==> config.mk <==
export PLATFORM = asap7
export DESIGN_NAME = gray_counter
export DESIGN_NICKNAME = d
export VERILOG_FILES = /design/src/rtl/gray_counter.sv
export SDC_FILE = /design/constraint.sdc
export NUM_CORES = 1
export LEC_CHECK = 0
export ABC_AREA = 0
export BUFFER_PORTS_ARGS = -buffer_cell BUFx3_ASAP7_75t_R
export CORE_MARGIN = 1
export CORE_UTILIZATION = 30
export CORNER = TC
export CTS_CLUSTER_DIAMETER = 30
export CTS_CLUSTER_SIZE = 20
export DETAILED_ROUTE_END_ITERATION = 12
export SETUP_SLACK_MARGIN = 10.0
export SLEW_MARGIN = 10
export SYNTH_ARGS = -nofsm -noshare
export SYNTH_HDL_FRONTEND = slang
export SYNTH_SLANG_ARGS = --single-unit
export TNS_END_PERCENT = 50
==> constraint.sdc <==
# times in ps, capacitances in fF
create_clock -name clk -period 600 [get_ports clk]
set_clock_uncertainty 15 [all_clocks]
set_input_delay 90 -clock clk [delete_from_list [all_inputs] [get_ports clk]]
set_output_delay 90 -clock clk [all_outputs]
set_load 5 [all_outputs]
==> src/rtl/gray_counter.sv <==
// Up/down binary counter with a registered Gray-code mirror, rollover pulse
// and limit flags. Optional saturation at the limits instead of wrapping.
module gray_counter #(
    parameter int WIDTH    = 4,
    parameter bit SATURATE = 1'b0
) (
    input  logic             clk,
    input  logic             rst,
    input  logic             en,
    input  logic             up_dn,
    input  logic             load,
    input  logic [WIDTH-1:0] load_bin,
    output logic [WIDTH-1:0] bin_out,
    output logic [WIDTH-1:0] gray_out,
    output logic             wrap,
    output logic             at_max,
    output logic             at_min
);

    localparam logic [WIDTH-1:0] MAX_VAL = '1;

    logic [WIDTH-1:0] r_bin;
    logic [WIDTH-1:0] r_gray;
    logic             r_wrap;
    logic             r_at_max;
    logic             r_at_min;

    logic [WIDTH-1:0] w_bin_next;
    logic [WIDTH-1:0] w_gray_next;
    logic             w_wrap_next;

    // Next-state selection; rst is applied in the register stage so it
    // overrides everything decided here.
    always_comb begin
        // NOTE: defaults first so every path assigns every signal (no latches).
        w_bin_next  = r_bin;
        w_wrap_next = 1'b0;
        if (load) begin
            w_bin_next = load_bin;
        end else if (en) begin
            if (up_dn) begin
                if (r_bin == MAX_VAL) begin
                    if (!SATURATE) begin
                        w_bin_next  = '0;
                        w_wrap_next = 1'b1;
                    end
                end else begin
                    w_bin_next = r_bin + WIDTH'(1);
                end
            end else begin
                if (r_bin == '0) begin
                    if (!SATURATE) begin
                        w_bin_next  = MAX_VAL;
                        w_wrap_next = 1'b1;
                    end
                end else begin
                    w_bin_next = r_bin - WIDTH'(1);
                end
            end
        end
        w_gray_next = w_bin_next ^ (w_bin_next >> 1);
    end

    // Flags and Gray code derive from the next state so they share an edge
    // with bin_out and can never disagree with it.
    always_ff @(posedge clk) begin
        // NOTE: non-blocking assignments for all sequential state.
        if (rst) begin
            r_bin    <= '0;
            r_gray   <= '0;
            r_wrap   <= 1'b0;
            r_at_max <= 1'b0;
            r_at_min <= 1'b1;
        end else begin
            r_bin    <= w_bin_next;
            r_gray   <= w_gray_next;
            r_wrap   <= w_wrap_next;
            r_at_max <= (w_bin_next == MAX_VAL);
            r_at_min <= (w_bin_next == '0);
        end
    end

    assign bin_out  = r_bin;
    assign gray_out = r_gray;
    assign wrap     = r_wrap;
    assign at_max   = r_at_max;
    assign at_min   = r_at_min;

endmodule
; ---- Word-level counts from Yosys, hierarchy flattened
; Cells that the tools add are included.
[totals]
ff_bits = 11
latchBits = 0
ramBits = 0
rom_bits = 0
in_bits = 9
output_inout_bits = 11
wordCells = 22
memories = 0
[op_classes]
addsub = 2
multipliers = 0
div_mod_pow = 0
order_cmp = 0
n_eq_ne = 2
shift = 0
n_mux = 8
n_bitwise = 2
reduce_logical = 3
[ops]
columns = op, count
row1 = 2-to-1 mux 4 bit, 5
row2 = == test 4 bit (second input constant), 2
row3 = zero test 4 bit, 2
row4 = adder 4 x 1 -> 4 bit (second input constant), 1
row5 = subtractor 4 x 1 -> 4 bit (second input constant), 1
row6 = XOR 4 x 3 -> 4 bit, 1
row7 = 2-to-1 mux 1 bit, 3
row8 = OR reduction 3 bit, 1
row9 = NOT 1 bit, 1

; ---- Depth between registers and ports, before layout
; Gate-level depths: netlist of the first run.
[depth]
depth_word = 6
ltp_mapped = 6

; ---- Least setup slack after synthesis of the first run
; OpenSTA, ideal clock, no wires.
[synth_timing]
path_type = in2reg
start = in en
end = reg r_gray[2], in the netlist gray_out[2]
setup_ps = 17.9
t_arrival_ps = 252.0
required_ps = 567.1
path_slack_ps = 315.1
path_stages = 6
path_cell_list = BUFx6f AND4x1 AND4x1 OR5x1 AND4x1 OA21x2
[synth_via]
elab_chain_len = 3
[synth_lines]
columns = element, line
row1 = "start, declared", 9  ; input logic en,
row2 = 2-to-1 mux 4 bit, 40  ; end else if (en) begin
row3 = 2-to-1 mux 4 bit, 38  ; if (load) begin
row4 = XOR 4 x 3 -> 4 bit, 61  ; w_gray_next = w_bin_next ^ (w_bin_next >> 1);
row5 = "end signal, assigned", 76  ; r_gray <= w_gray_next;
row6 = "end, declared", 23  ; logic [WIDTH-1:0] r_gray;
; No other way between the ends.
; A chain may end at the register's enable or synchronous reset.

; ---- Worst setup path in the final report of the first run
[layout_timing]
start = reg r_bin[0], in the netlist bin_out[0]
end = reg r_gray[2], in the netlist gray_out[2]
[layout_via]
elab_chain_len = 6
[layout_lines]
columns = element, line
row1 = "start, declared", 22  ; logic [WIDTH-1:0] r_bin;
row2 = "start signal, assigned", 75  ; r_bin <= w_bin_next;
row3 = subtractor 4 x 1 -> 4 bit (tied with other cells), 57  ; w_bin_next = r_bin - WIDTH'(1);
row4 = "2-to-1 mux 4 bit, on equally long branches", "51, 42"
row5 = 2-to-1 mux 4 bit *, 41  ; if (up_dn) begin
row6 = 2-to-1 mux 4 bit *, 40
row7 = 2-to-1 mux 4 bit *, 38
row8 = XOR 4 x 3 -> 4 bit *, 61
; Mark *: on every way between the ends. The rest lies on a longest branch, timed or not.

==> flow_summary.yaml, run 1 <==
sta:
  fmax_ghz: 3.44
  setup_tns_ps: 0
  worst_pin_slew_ps: 89.2
  fin_crit_sh_pct: 48.4
  slew_violations: 0
  fin_crit_ps: 290
  max_slew_margin_pct: 72.1
  grt_setup_unrepaired: "false"
  hold_viol: 0
  finalSetupViolations: 0
routing:
  wl_m2_um: 67
  dr_wl_m4_um: 20
  drc: 0
  first_iter_violations: 8
  routed-wl-m3_um: 92
  drtPass1Iterations: 2
  drt-vias-per-instance: 5.29
  wl_per_cell_um: 1.22
  vias: 826
  routed_wirelength_um: 191
  ant_nets: 0
worst_setup_path:
  ff2ff_path_depth: 5
  critPathCaptureType: "flip-flop"
  crit_chain: "OR3x1, AND3x1, OR5x1, AND4x1, OA21x2"
  rr_endpoint: "gray_out[2]"
  slowest_stage: "DFFHQNx1"
  critPathRequiredTime_ps: 620
  max_stage_delay_ps: 87
  cp_max_fo: 9
  crit_type: "flip-flop to flip-flop"
  r2r-start: "bin_out[0]"
  r2r_slack_ps: 310
  arrival_ps: 311
  start_kind: "flip-flop"
clock_tree:
  cts_buffer_depth: 2
  post-cts-setup-buffers: 0
  cts_resized: 0
  cts_tree: "done"
  clock_latency_ps: 40
  cts_inserted_buffers: 3
  cts.sink_count: 10
  holdBufCountCts: 0
  clkTransAtPathRegs_ps: 21
  h-tree-depth: 1
  cts-root-buf: "BUFx2"
grt:
  grt_use_total_pct: 3.74
  grt_max_degree: 17
  grt_pass1_wl_um: 323
  overflow: 0
  grt_pass1_vias: 798
min_path:
  hp-start: "rst"
  hp-class: "primary input to flip-flop"
  holdPathEnd: "bin_out[0]"
  hold_depth: 2
final_layout:
  layout-drive-gt1-share_pct: 40.2
  area_delta_synth_final_pct: 20.3
  n_antenna_cell: 0
  nNetsFinal: 122
  final_cell_mix: "19 x BUFx3, 17 x INVx1, 10 x DFFHQNx1"
  final_common_cell: "BUFx3"
synthesis:
  synthesis.nets: 105
  netlist_instances: 96
  synth-seq-cells: 10
  synth_cell_types: 30
  async_flop_share_pct: 0
  synth.cell_area_um2: 11.6
  avgSynthCellArea_um2: 0.121
  synth_top_area_cell: "DFFHQNx1"
  ys_warn_count: 1
  yosysSeqAreaShare_pct: 25.1
  synthFlopType: "DFFHQNx1"
  synth_top_area_share_pct: 25.1
  ys_top_cells_by_area: "DFFHQNx1 25%, AND2x2 6.8%, INVx1 6.4%"
pwr:
  p_int_uw: 40.5
  p_total_uw: 61.0
  comb_power_share_pct: 36.3
  netSwitchingFraction_pct: 33.5
  p_per_area_mw_per_mm2: 4360
  leakagePower_uw: 0.0104
  irDropWorstVdd_mv: 0.900
  p_sw_uw: 20.5
  power_frac_clock_pct: 24.6
  pwr-share-seq_pct: 39.1
placed_design:
  dpl.hpwl_um: 163
  numPortBuffers: 19
  place_congestion: 0.471
floorplan:
  dieWidth_um: 8.23
  fp.dieH_um: 8.23
  ios: 20
  dieArea_um2: 67.7
  start_util_pct: 31.8
  rows: 22
  core-area_um2: 36.6
flow_run:
  maxCapViolCount: 0
outcome:
  outcome: "completed"
[metal layers]
metal | share of wire (%) | GRT usage, %
M2 | 35 | 7.01
M3 | 48 | 7.72
M4 | 10 | 1.60
M5 | 5.2 | 1.93
M6 | 0 | 0
M7 | 0 | 0
[power by group through the flow]
stage               combinational, uW  sequential, uW  clock [uW]
finish                           22.2            23.8        15.0
global route                     23.1            23.9        16.0
CTS                              22.3            23.8        15.2
detailed placement               22.3            24.6           0
global placement                 22.2            24.6           0
floorplan                        20.1            23.2           0
[critical path: cells and delay by family (launching register included)]
family             cells  cell delay (ps)
AOI/OAI and AO/OA      1               23
DFF                    1               87
and+or+nand+nor        4              159
[cells in the mapped netlist (2+ instances only)]
master    count
BUFx6f        5
OR3x1         5
OA31x2        2
NAND3x1       2
OA21x2        3
OR2x2         3
AND4x1        5
NAND2x1       6
AND2x2        9
OR5x1         3
INVx1        17
DFFHQNx1     10
AND3x1        2
AND5x1        2
NOR2x1        6
AO31x2        2
[kinds of logic after synthesis]
logic type	count (synthesis)	share of synthesized area [%]
simple gates	45	37.7
flops	10	25.1
compound gates	14	18.7
buf+inv	24	14.3
xor+xnor	3	4.26
[flip-flops by register name, indices dropped and copies added, names as in the netlist]
name,cells
at_max,1
bin_out,4
at_min,1
wrap,1
gray_out,3
[worst max-delay path by stage]
| stage | start | endpoint | slack, ps | depth (start not counted) |
|---|---|---|---|---|
| 3_5_place_dp | load | at_max | 279 | 6 |
| 4_1_cts | bin_out[3] | gray_out[3] | 308 | 2 |
| 5_1_grt | bin_out[3] | bin_out[3] | 301 | 2 |
| 3_3_place_gp | load | at_max | 282 | 6 |
| 2_1_floorplan | en | gray_out[2] | 315 | 6 |
| 6_report | bin_out[0] | gray_out[2] | 310 | 5 |
[through the flow]
step	area [um2]	hold WS, ps	cells	setup slack, ps	util, %
6_report	14.0	48.4	156	310	38.3
5_1_grt	14.0	47.5	156	301	38.3
4_1_cts	14.0	48.4	156	308	38.3
3_5_place_dp	13.7	89.4	152	279	37.4
3_3_place_gp	13.7	90.7	152	282	37.4
2_1_floorplan	11.6	72.4	96	315	-
[layout make-up]
type / instances / area (um2)
flip-flops and latches: 10 / 2.92
inverters: 17 / 0.744
repair buffers: 19 / 1.66
fillers: 196 / 22.6
well taps: 44 / 1.28
clock buffers: 4 / 0.335
multi-input cells: 62 / 7.06
No activity file was read; power rests on OpenSTA's default activity.
==> run 2, diff against run 1 <==
- clock period: 600 -> 240 ps (I/O delays scaled with it)
==> run 2 against run 1 <==
Compared with the run above: the run now ends with setup timing unresolved; fmax grew 16%; first-iteration DRC count grew to 3.4 times the previous value; via count grew 8.4%; critical path type unchanged; highest routed layer unchanged.
==> flow_summary.yaml, run 2 (same netlist as run 1, synthesis figures left out) <==
outcome:
  outcome: "complete, but fails checks"
  failed_checks: "setup timing"
worst_setup_path:
  path_buf_inv: 2
  critPathRequiredTime_ps: 252
  cp_max_fo: 9
  start_kind: "flip-flop"
  critPathCaptureType: "flip-flop"
  arrival_ps: 263
  crit_chain: "BUFx6f, OR3x1, AND3x1, OR5x1, BUFx3, NOR3x1"
  max_stage_delay_ps: 54
  crit_type: "flip-flop to flip-flop"
  slowest_stage: "DFFHQNx1"
  critical-path-top-delay-family: "simple AND/OR/NAND/NOR gates"
sta:
  hold_viol: 0
  slew_violations: 0
  fin_ws_ps: -11.2
  whs_ps: 12.2
  setup_tns_ps: -34.5
  max_slew_margin_pct: 84.1
  finalSetupViolations: 5
  grt_setup_unrepaired: "true"
  worst_pin_slew_ps: 51.0
  fmax_ghz: 3.98
  fin_crit_ps: 251
  fin_crit_sh_pct: 105
routing:
  drt-vias-per-instance: 5.17
  drtPass1Iterations: 2
  routed_wirelength_um: 211
  drc: 0
  first_iter_violations: 27
  ant_nets: 0
  wl_per_cell_um: 1.22
  vias: 895
floorplan:
  rows: 22
  dieWidth_um: 8.23
  fp.dieH_um: 8.23
  ios: 20
  dieArea_um2: 67.7
  core-area_um2: 36.6
  start_util_pct: 31.8
pwr:
  netSwitchingFraction_pct: 33.9
  pwr-share-seq_pct: 36.3
  p_per_area_mw_per_mm2: 9940
  comb_power_share_pct: 44.9
  leakagePower_uw: 0.0133
  p_int_uw: 104
  power_frac_clock_pct: 18.9
  p_sw_uw: 53.2
  irDropWorstVdd_mv: 2.05
clock_tree:
  clkTransAtPathRegs_ps: 19
  cts-root-buf: "BUFx2"
  h-tree-depth: 1
  cts_buffer_depth: 2
  cts.sink_count: 10
  cts_tree: "done"
  cts_inserted_buffers: 3
  clock_latency_ps: 39
final_layout:
  layout-drive-gt1-share_pct: 51.2
  final_cell_mix: "31 x BUFx3, 15 x INVx1, 10 x DFFHQNx1"
  nNetsFinal: 140
  area_delta_synth_final_pct: 35.7
  n_antenna_cell: 0
  largest_reg_flops: 4
  instances_no_fill: 173
  final_common_cell: "BUFx3"
min_path:
  hp-class: "primary input to flip-flop"
grt:
  grt_pass1_wl_um: 352
  grt_use_total_pct: 4.10
  grt_pass1_vias: 854
  grt_max_degree: 10
  overflow: 0
placed_design:
  dpl.hpwl_um: 175
  dp_cells: 167
  place_congestion: 0.486
  numPortBuffers: 19
flow_run:
  maxCapViolCount: 0
-- run 2: cell types whose count changed in the layout (fill, tap and decap cells not counted), moves of 2 or more --
cell / delta
BUFx3: +12
BUFx6f: +5
INVx1: -2
INVx2: +2
-- run 2: area by class of cell --
class	instances	area [um2]
multi-input cells	62	7.09
well taps	44	1.28
fillers	193	20.8
inverters	17	0.773
repair buffers	37	3.51
clock buffers	3	0.219
flip-flops and latches	10	2.92
-- run 2: worst paths after layout --
path / startpoint / end / slack (ps) / depth (start not counted)
max reg2reg: bin_out[1] / at_max / -11 / 6
min: rst / bin_out[2] / 12 / 3
max: bin_out[1] / at_max / -11 / 6
min reg2reg: bin_out[1] / wrap / 90 / 3
-- run 2: metrics by stage --
step	instance area [um2]	utilization, %	power (uW)	setup WS (ps)
6_report	15.8	43.2	157	-11.2
3_3_place_gp	15.1	41.4	126	-15.3
2_1_floorplan	11.7	-	109	-11.1
3_5_place_dp	15.1	41.4	126	-18.3
5_1_grt	15.8	43.2	162	-16.3
4_1_cts	15.8	43.1	158	-13.3
-- run 2: tightest hold or removal path, cell delays in order --
cell	delay, ps
BUFx2	13
BUFx3	19
NOR2x1	12
-- run 2: power by group through the flow --
stage                     registers (uW)  clock network (uW)  logic (uW)
final                               56.9                29.6        70.4
after global routing                57.1                31.4        73.4
after CTS                           56.9                30.1        70.7
after detailed placement            58.7                   0        67.7
after global placement              58.7                   0        67.6
after floorplan                     58.2                   0        50.6
-- run 2: per-layer routing --
layer | track usage [%] | vias up | wire length [um] | part of all wire (%)
M7 | 0 | - | 0 | 0
M1 | - | 389 | - | -
M6 | 0 | 0 | 0 | 0
M5 | 1.48 | 0 | 9 | 4.3
M4 | 2.27 | 14 | 23 | 11
M2 | 8.28 | 453 | 80 | 38
M3 | 8.05 | 39 | 98 | 46
-- run 2: repair_timing --
item	4_1_cts	5_1_grt
hold buffers	1	0
gates resized for setup	5	1
pin swaps	9	4
setup buffers	2	0
setup endpoints to repair	9	10
endpoints found under the hold margin	3	0
==> run 3, diff against run 2 <==
- MAX_ROUTING_LAYER: default -> M5
==> run 3 against run 2 <==
Compared with the run above: the flow still finishes with violations (setup timing); final area shrank 0.37%; highest routed layer unchanged; via count shrank 2.1%; final cell count shrank 1.2%; largest cell class unchanged.
==> flow_summary.yaml, run 3 (same netlist as run 1, synthesis figures left out) <==
routing:
  routed_wirelength_um: 214
  drtPass1Iterations: 2
  first_iter_violations: 31
  wl_per_cell_um: 1.25
  drt-vias-per-instance: 5.12
  drc: 0
  vias: 876
  ant_nets: 0
sta:
  finalSetupViolations: 5
  grt_setup_unrepaired: "true"
  max_slew_margin_pct: 83.7
  fin_ws_ps: -14.4
  worst_pin_slew_ps: 52.1
  whs_ps: 12.1
  hold_viol: 0
  slew_violations: 0
  fin_crit_ps: 254
  fin_crit_sh_pct: 106
  fmax_ghz: 3.93
pwr:
  pwr-share-seq_pct: 36.3
  comb_power_share_pct: 45.0
  p_per_area_mw_per_mm2: 9970
  leakagePower_uw: 0.0132
  p_int_uw: 104
  p_total_uw: 157
  power_frac_clock_pct: 18.6
  irDropWorstVdd_mv: 1.94
  p_sw_uw: 53.0
  netSwitchingFraction_pct: 33.8
clock_tree:
  cts_tree: "done"
  cts-root-buf: "BUFx2"
  h-tree-depth: 1
  cts_inserted_buffers: 3
  clkTransAtPathRegs_ps: 18
  clock_latency_ps: 39
  cts.sink_count: 10
  post-cts-setup-buffers: 0
  cts_buffer_depth: 2
worst_setup_path:
  r2r_slack_ps: -14
  arrival_ps: 268
  path_buf_inv: 1
  max_stage_delay_ps: 54
  start_kind: "flip-flop"
  critical-path-top-delay-family: "simple AND/OR/NAND/NOR gates"
  critPathRequiredTime_ps: 254
  slowest_stage: "DFFHQNx1"
  crit_chain: "BUFx6f, OR3x1, NAND3x1, AND5x1, OA31x2, OA21x2"
  cp_max_fo: 9
  critPathCaptureType: "flip-flop"
  crit_type: "flip-flop to flip-flop"
final_layout:
  seqCellArea_um2: 2.92
  area_delta_synth_final_pct: 35.2
  nNetsFinal: 138
  fill_cells: 194
  largest_reg_flops: 4
  final_common_cell: "BUFx3"
  final_cell_mix: "29 x BUFx3, 15 x INVx1, 10 x DFFHQNx1"
  final_area_um2: 15.7
  n_antenna_cell: 0
  multi_input_area_um2: 7.09
  instances_no_fill: 171
  layout-drive-gt1-share_pct: 50.4
grt:
  grt_pass1_wl_um: 360
  grtUsagem2_pct: 9.17
  grt_pass1_vias: 848
  grt_max_degree: 10
  grt_busiest_layer: "M2"
  globalRoutem4Util_pct: 1.78
  overflow: 0
  grt_use_m3_pct: 8.15
  grt_use_total_pct: 5.58
placed_design:
  dpl_worst_slack_ps: -17.7
  numPortBuffers: 19
  dpl.hpwl_um: 182
  place_congestion: 0.536
  dp_cells: 167
  placed_area_um2: 15.1
floorplan:
  dieWidth_um: 8.23
  fp.dieH_um: 8.23
  rows: 22
  dieArea_um2: 67.7
  ios: 20
  core-area_um2: 36.6
  start_util_pct: 31.8
outcome:
  outcome: "complete, but fails checks"
  failed_checks: "setup timing"
flow_run:
  maxCapViolCount: 0
min_path:
  hp-class: "primary input to flip-flop"
-- run 3: changes by cell type in the layout (fill, tap and decap cells not counted) --
cell | before | now
BUFx12f | 0 | 1
BUFx6f | 5 | 4
BUFx3 | 31 | 29
-- run 3: timing repair --
action                                 CTS  global route
gates resized for setup                  5             2
hold buffers                             1             0
setup endpoints to repair                9            10
pin swaps                                3             1
endpoints found under the hold margin    3             0
-- run 3: path summary, 6_finish.rpt --
check,start,end,cells after the start
worst min-delay path,rst,bin_out[2],3
worst max-delay path,bin_out[0],gray_out[2],6
worst min register to register,bin_out[0],wrap,3
worst max register to register,bin_out[0],gray_out[2],6
-- run 3: routing by layer --
layer | part of all wire (%) | wire length, um
M4 | 7.0 | 15
M7 | 0 | 0
M6 | 0 | 0
M3 | 45 | 97
M5 | 3.7 | 8
M2 | 43 | 92
-- run 3: cell type report --
class / instances / area share, %
inverter: 17 / 4.91
tap: 44 / 8.16
clock buffer: 3 / 1.39
multi-input combinational: 62 / 45.0
timing repair buffer: 35 / 22.0
sequential: 10 / 18.5
-- run 3: per-stage QoR --
stage	util, %	setup TNS (ps)
CTS	42.7	-54.3
detailed placement	41.4	-80.3
finish	43.0	-46.7
global placement	41.4	-57.4
global route	43.0	-83.1
floorplan	-	-20.1
-- run 3: power by group through the flow --
stage | logic (uW) | registers, uW | clock network [uW]
3_5_place_dp | 67.9 | 58.8 | 0
6_report | 70.6 | 57.0 | 29.2
5_1_grt | 73.5 | 57.1 | 32.2
2_1_floorplan | 50.6 | 58.2 | 0
4_1_cts | 69.9 | 57.0 | 30.2
3_3_place_gp | 67.6 | 58.7 | 0
-- run 3: tightest hold or removal path: cells and delay by family --
family	cells	cell delay, ps
simple gates	1	11
buf+inv	2	32
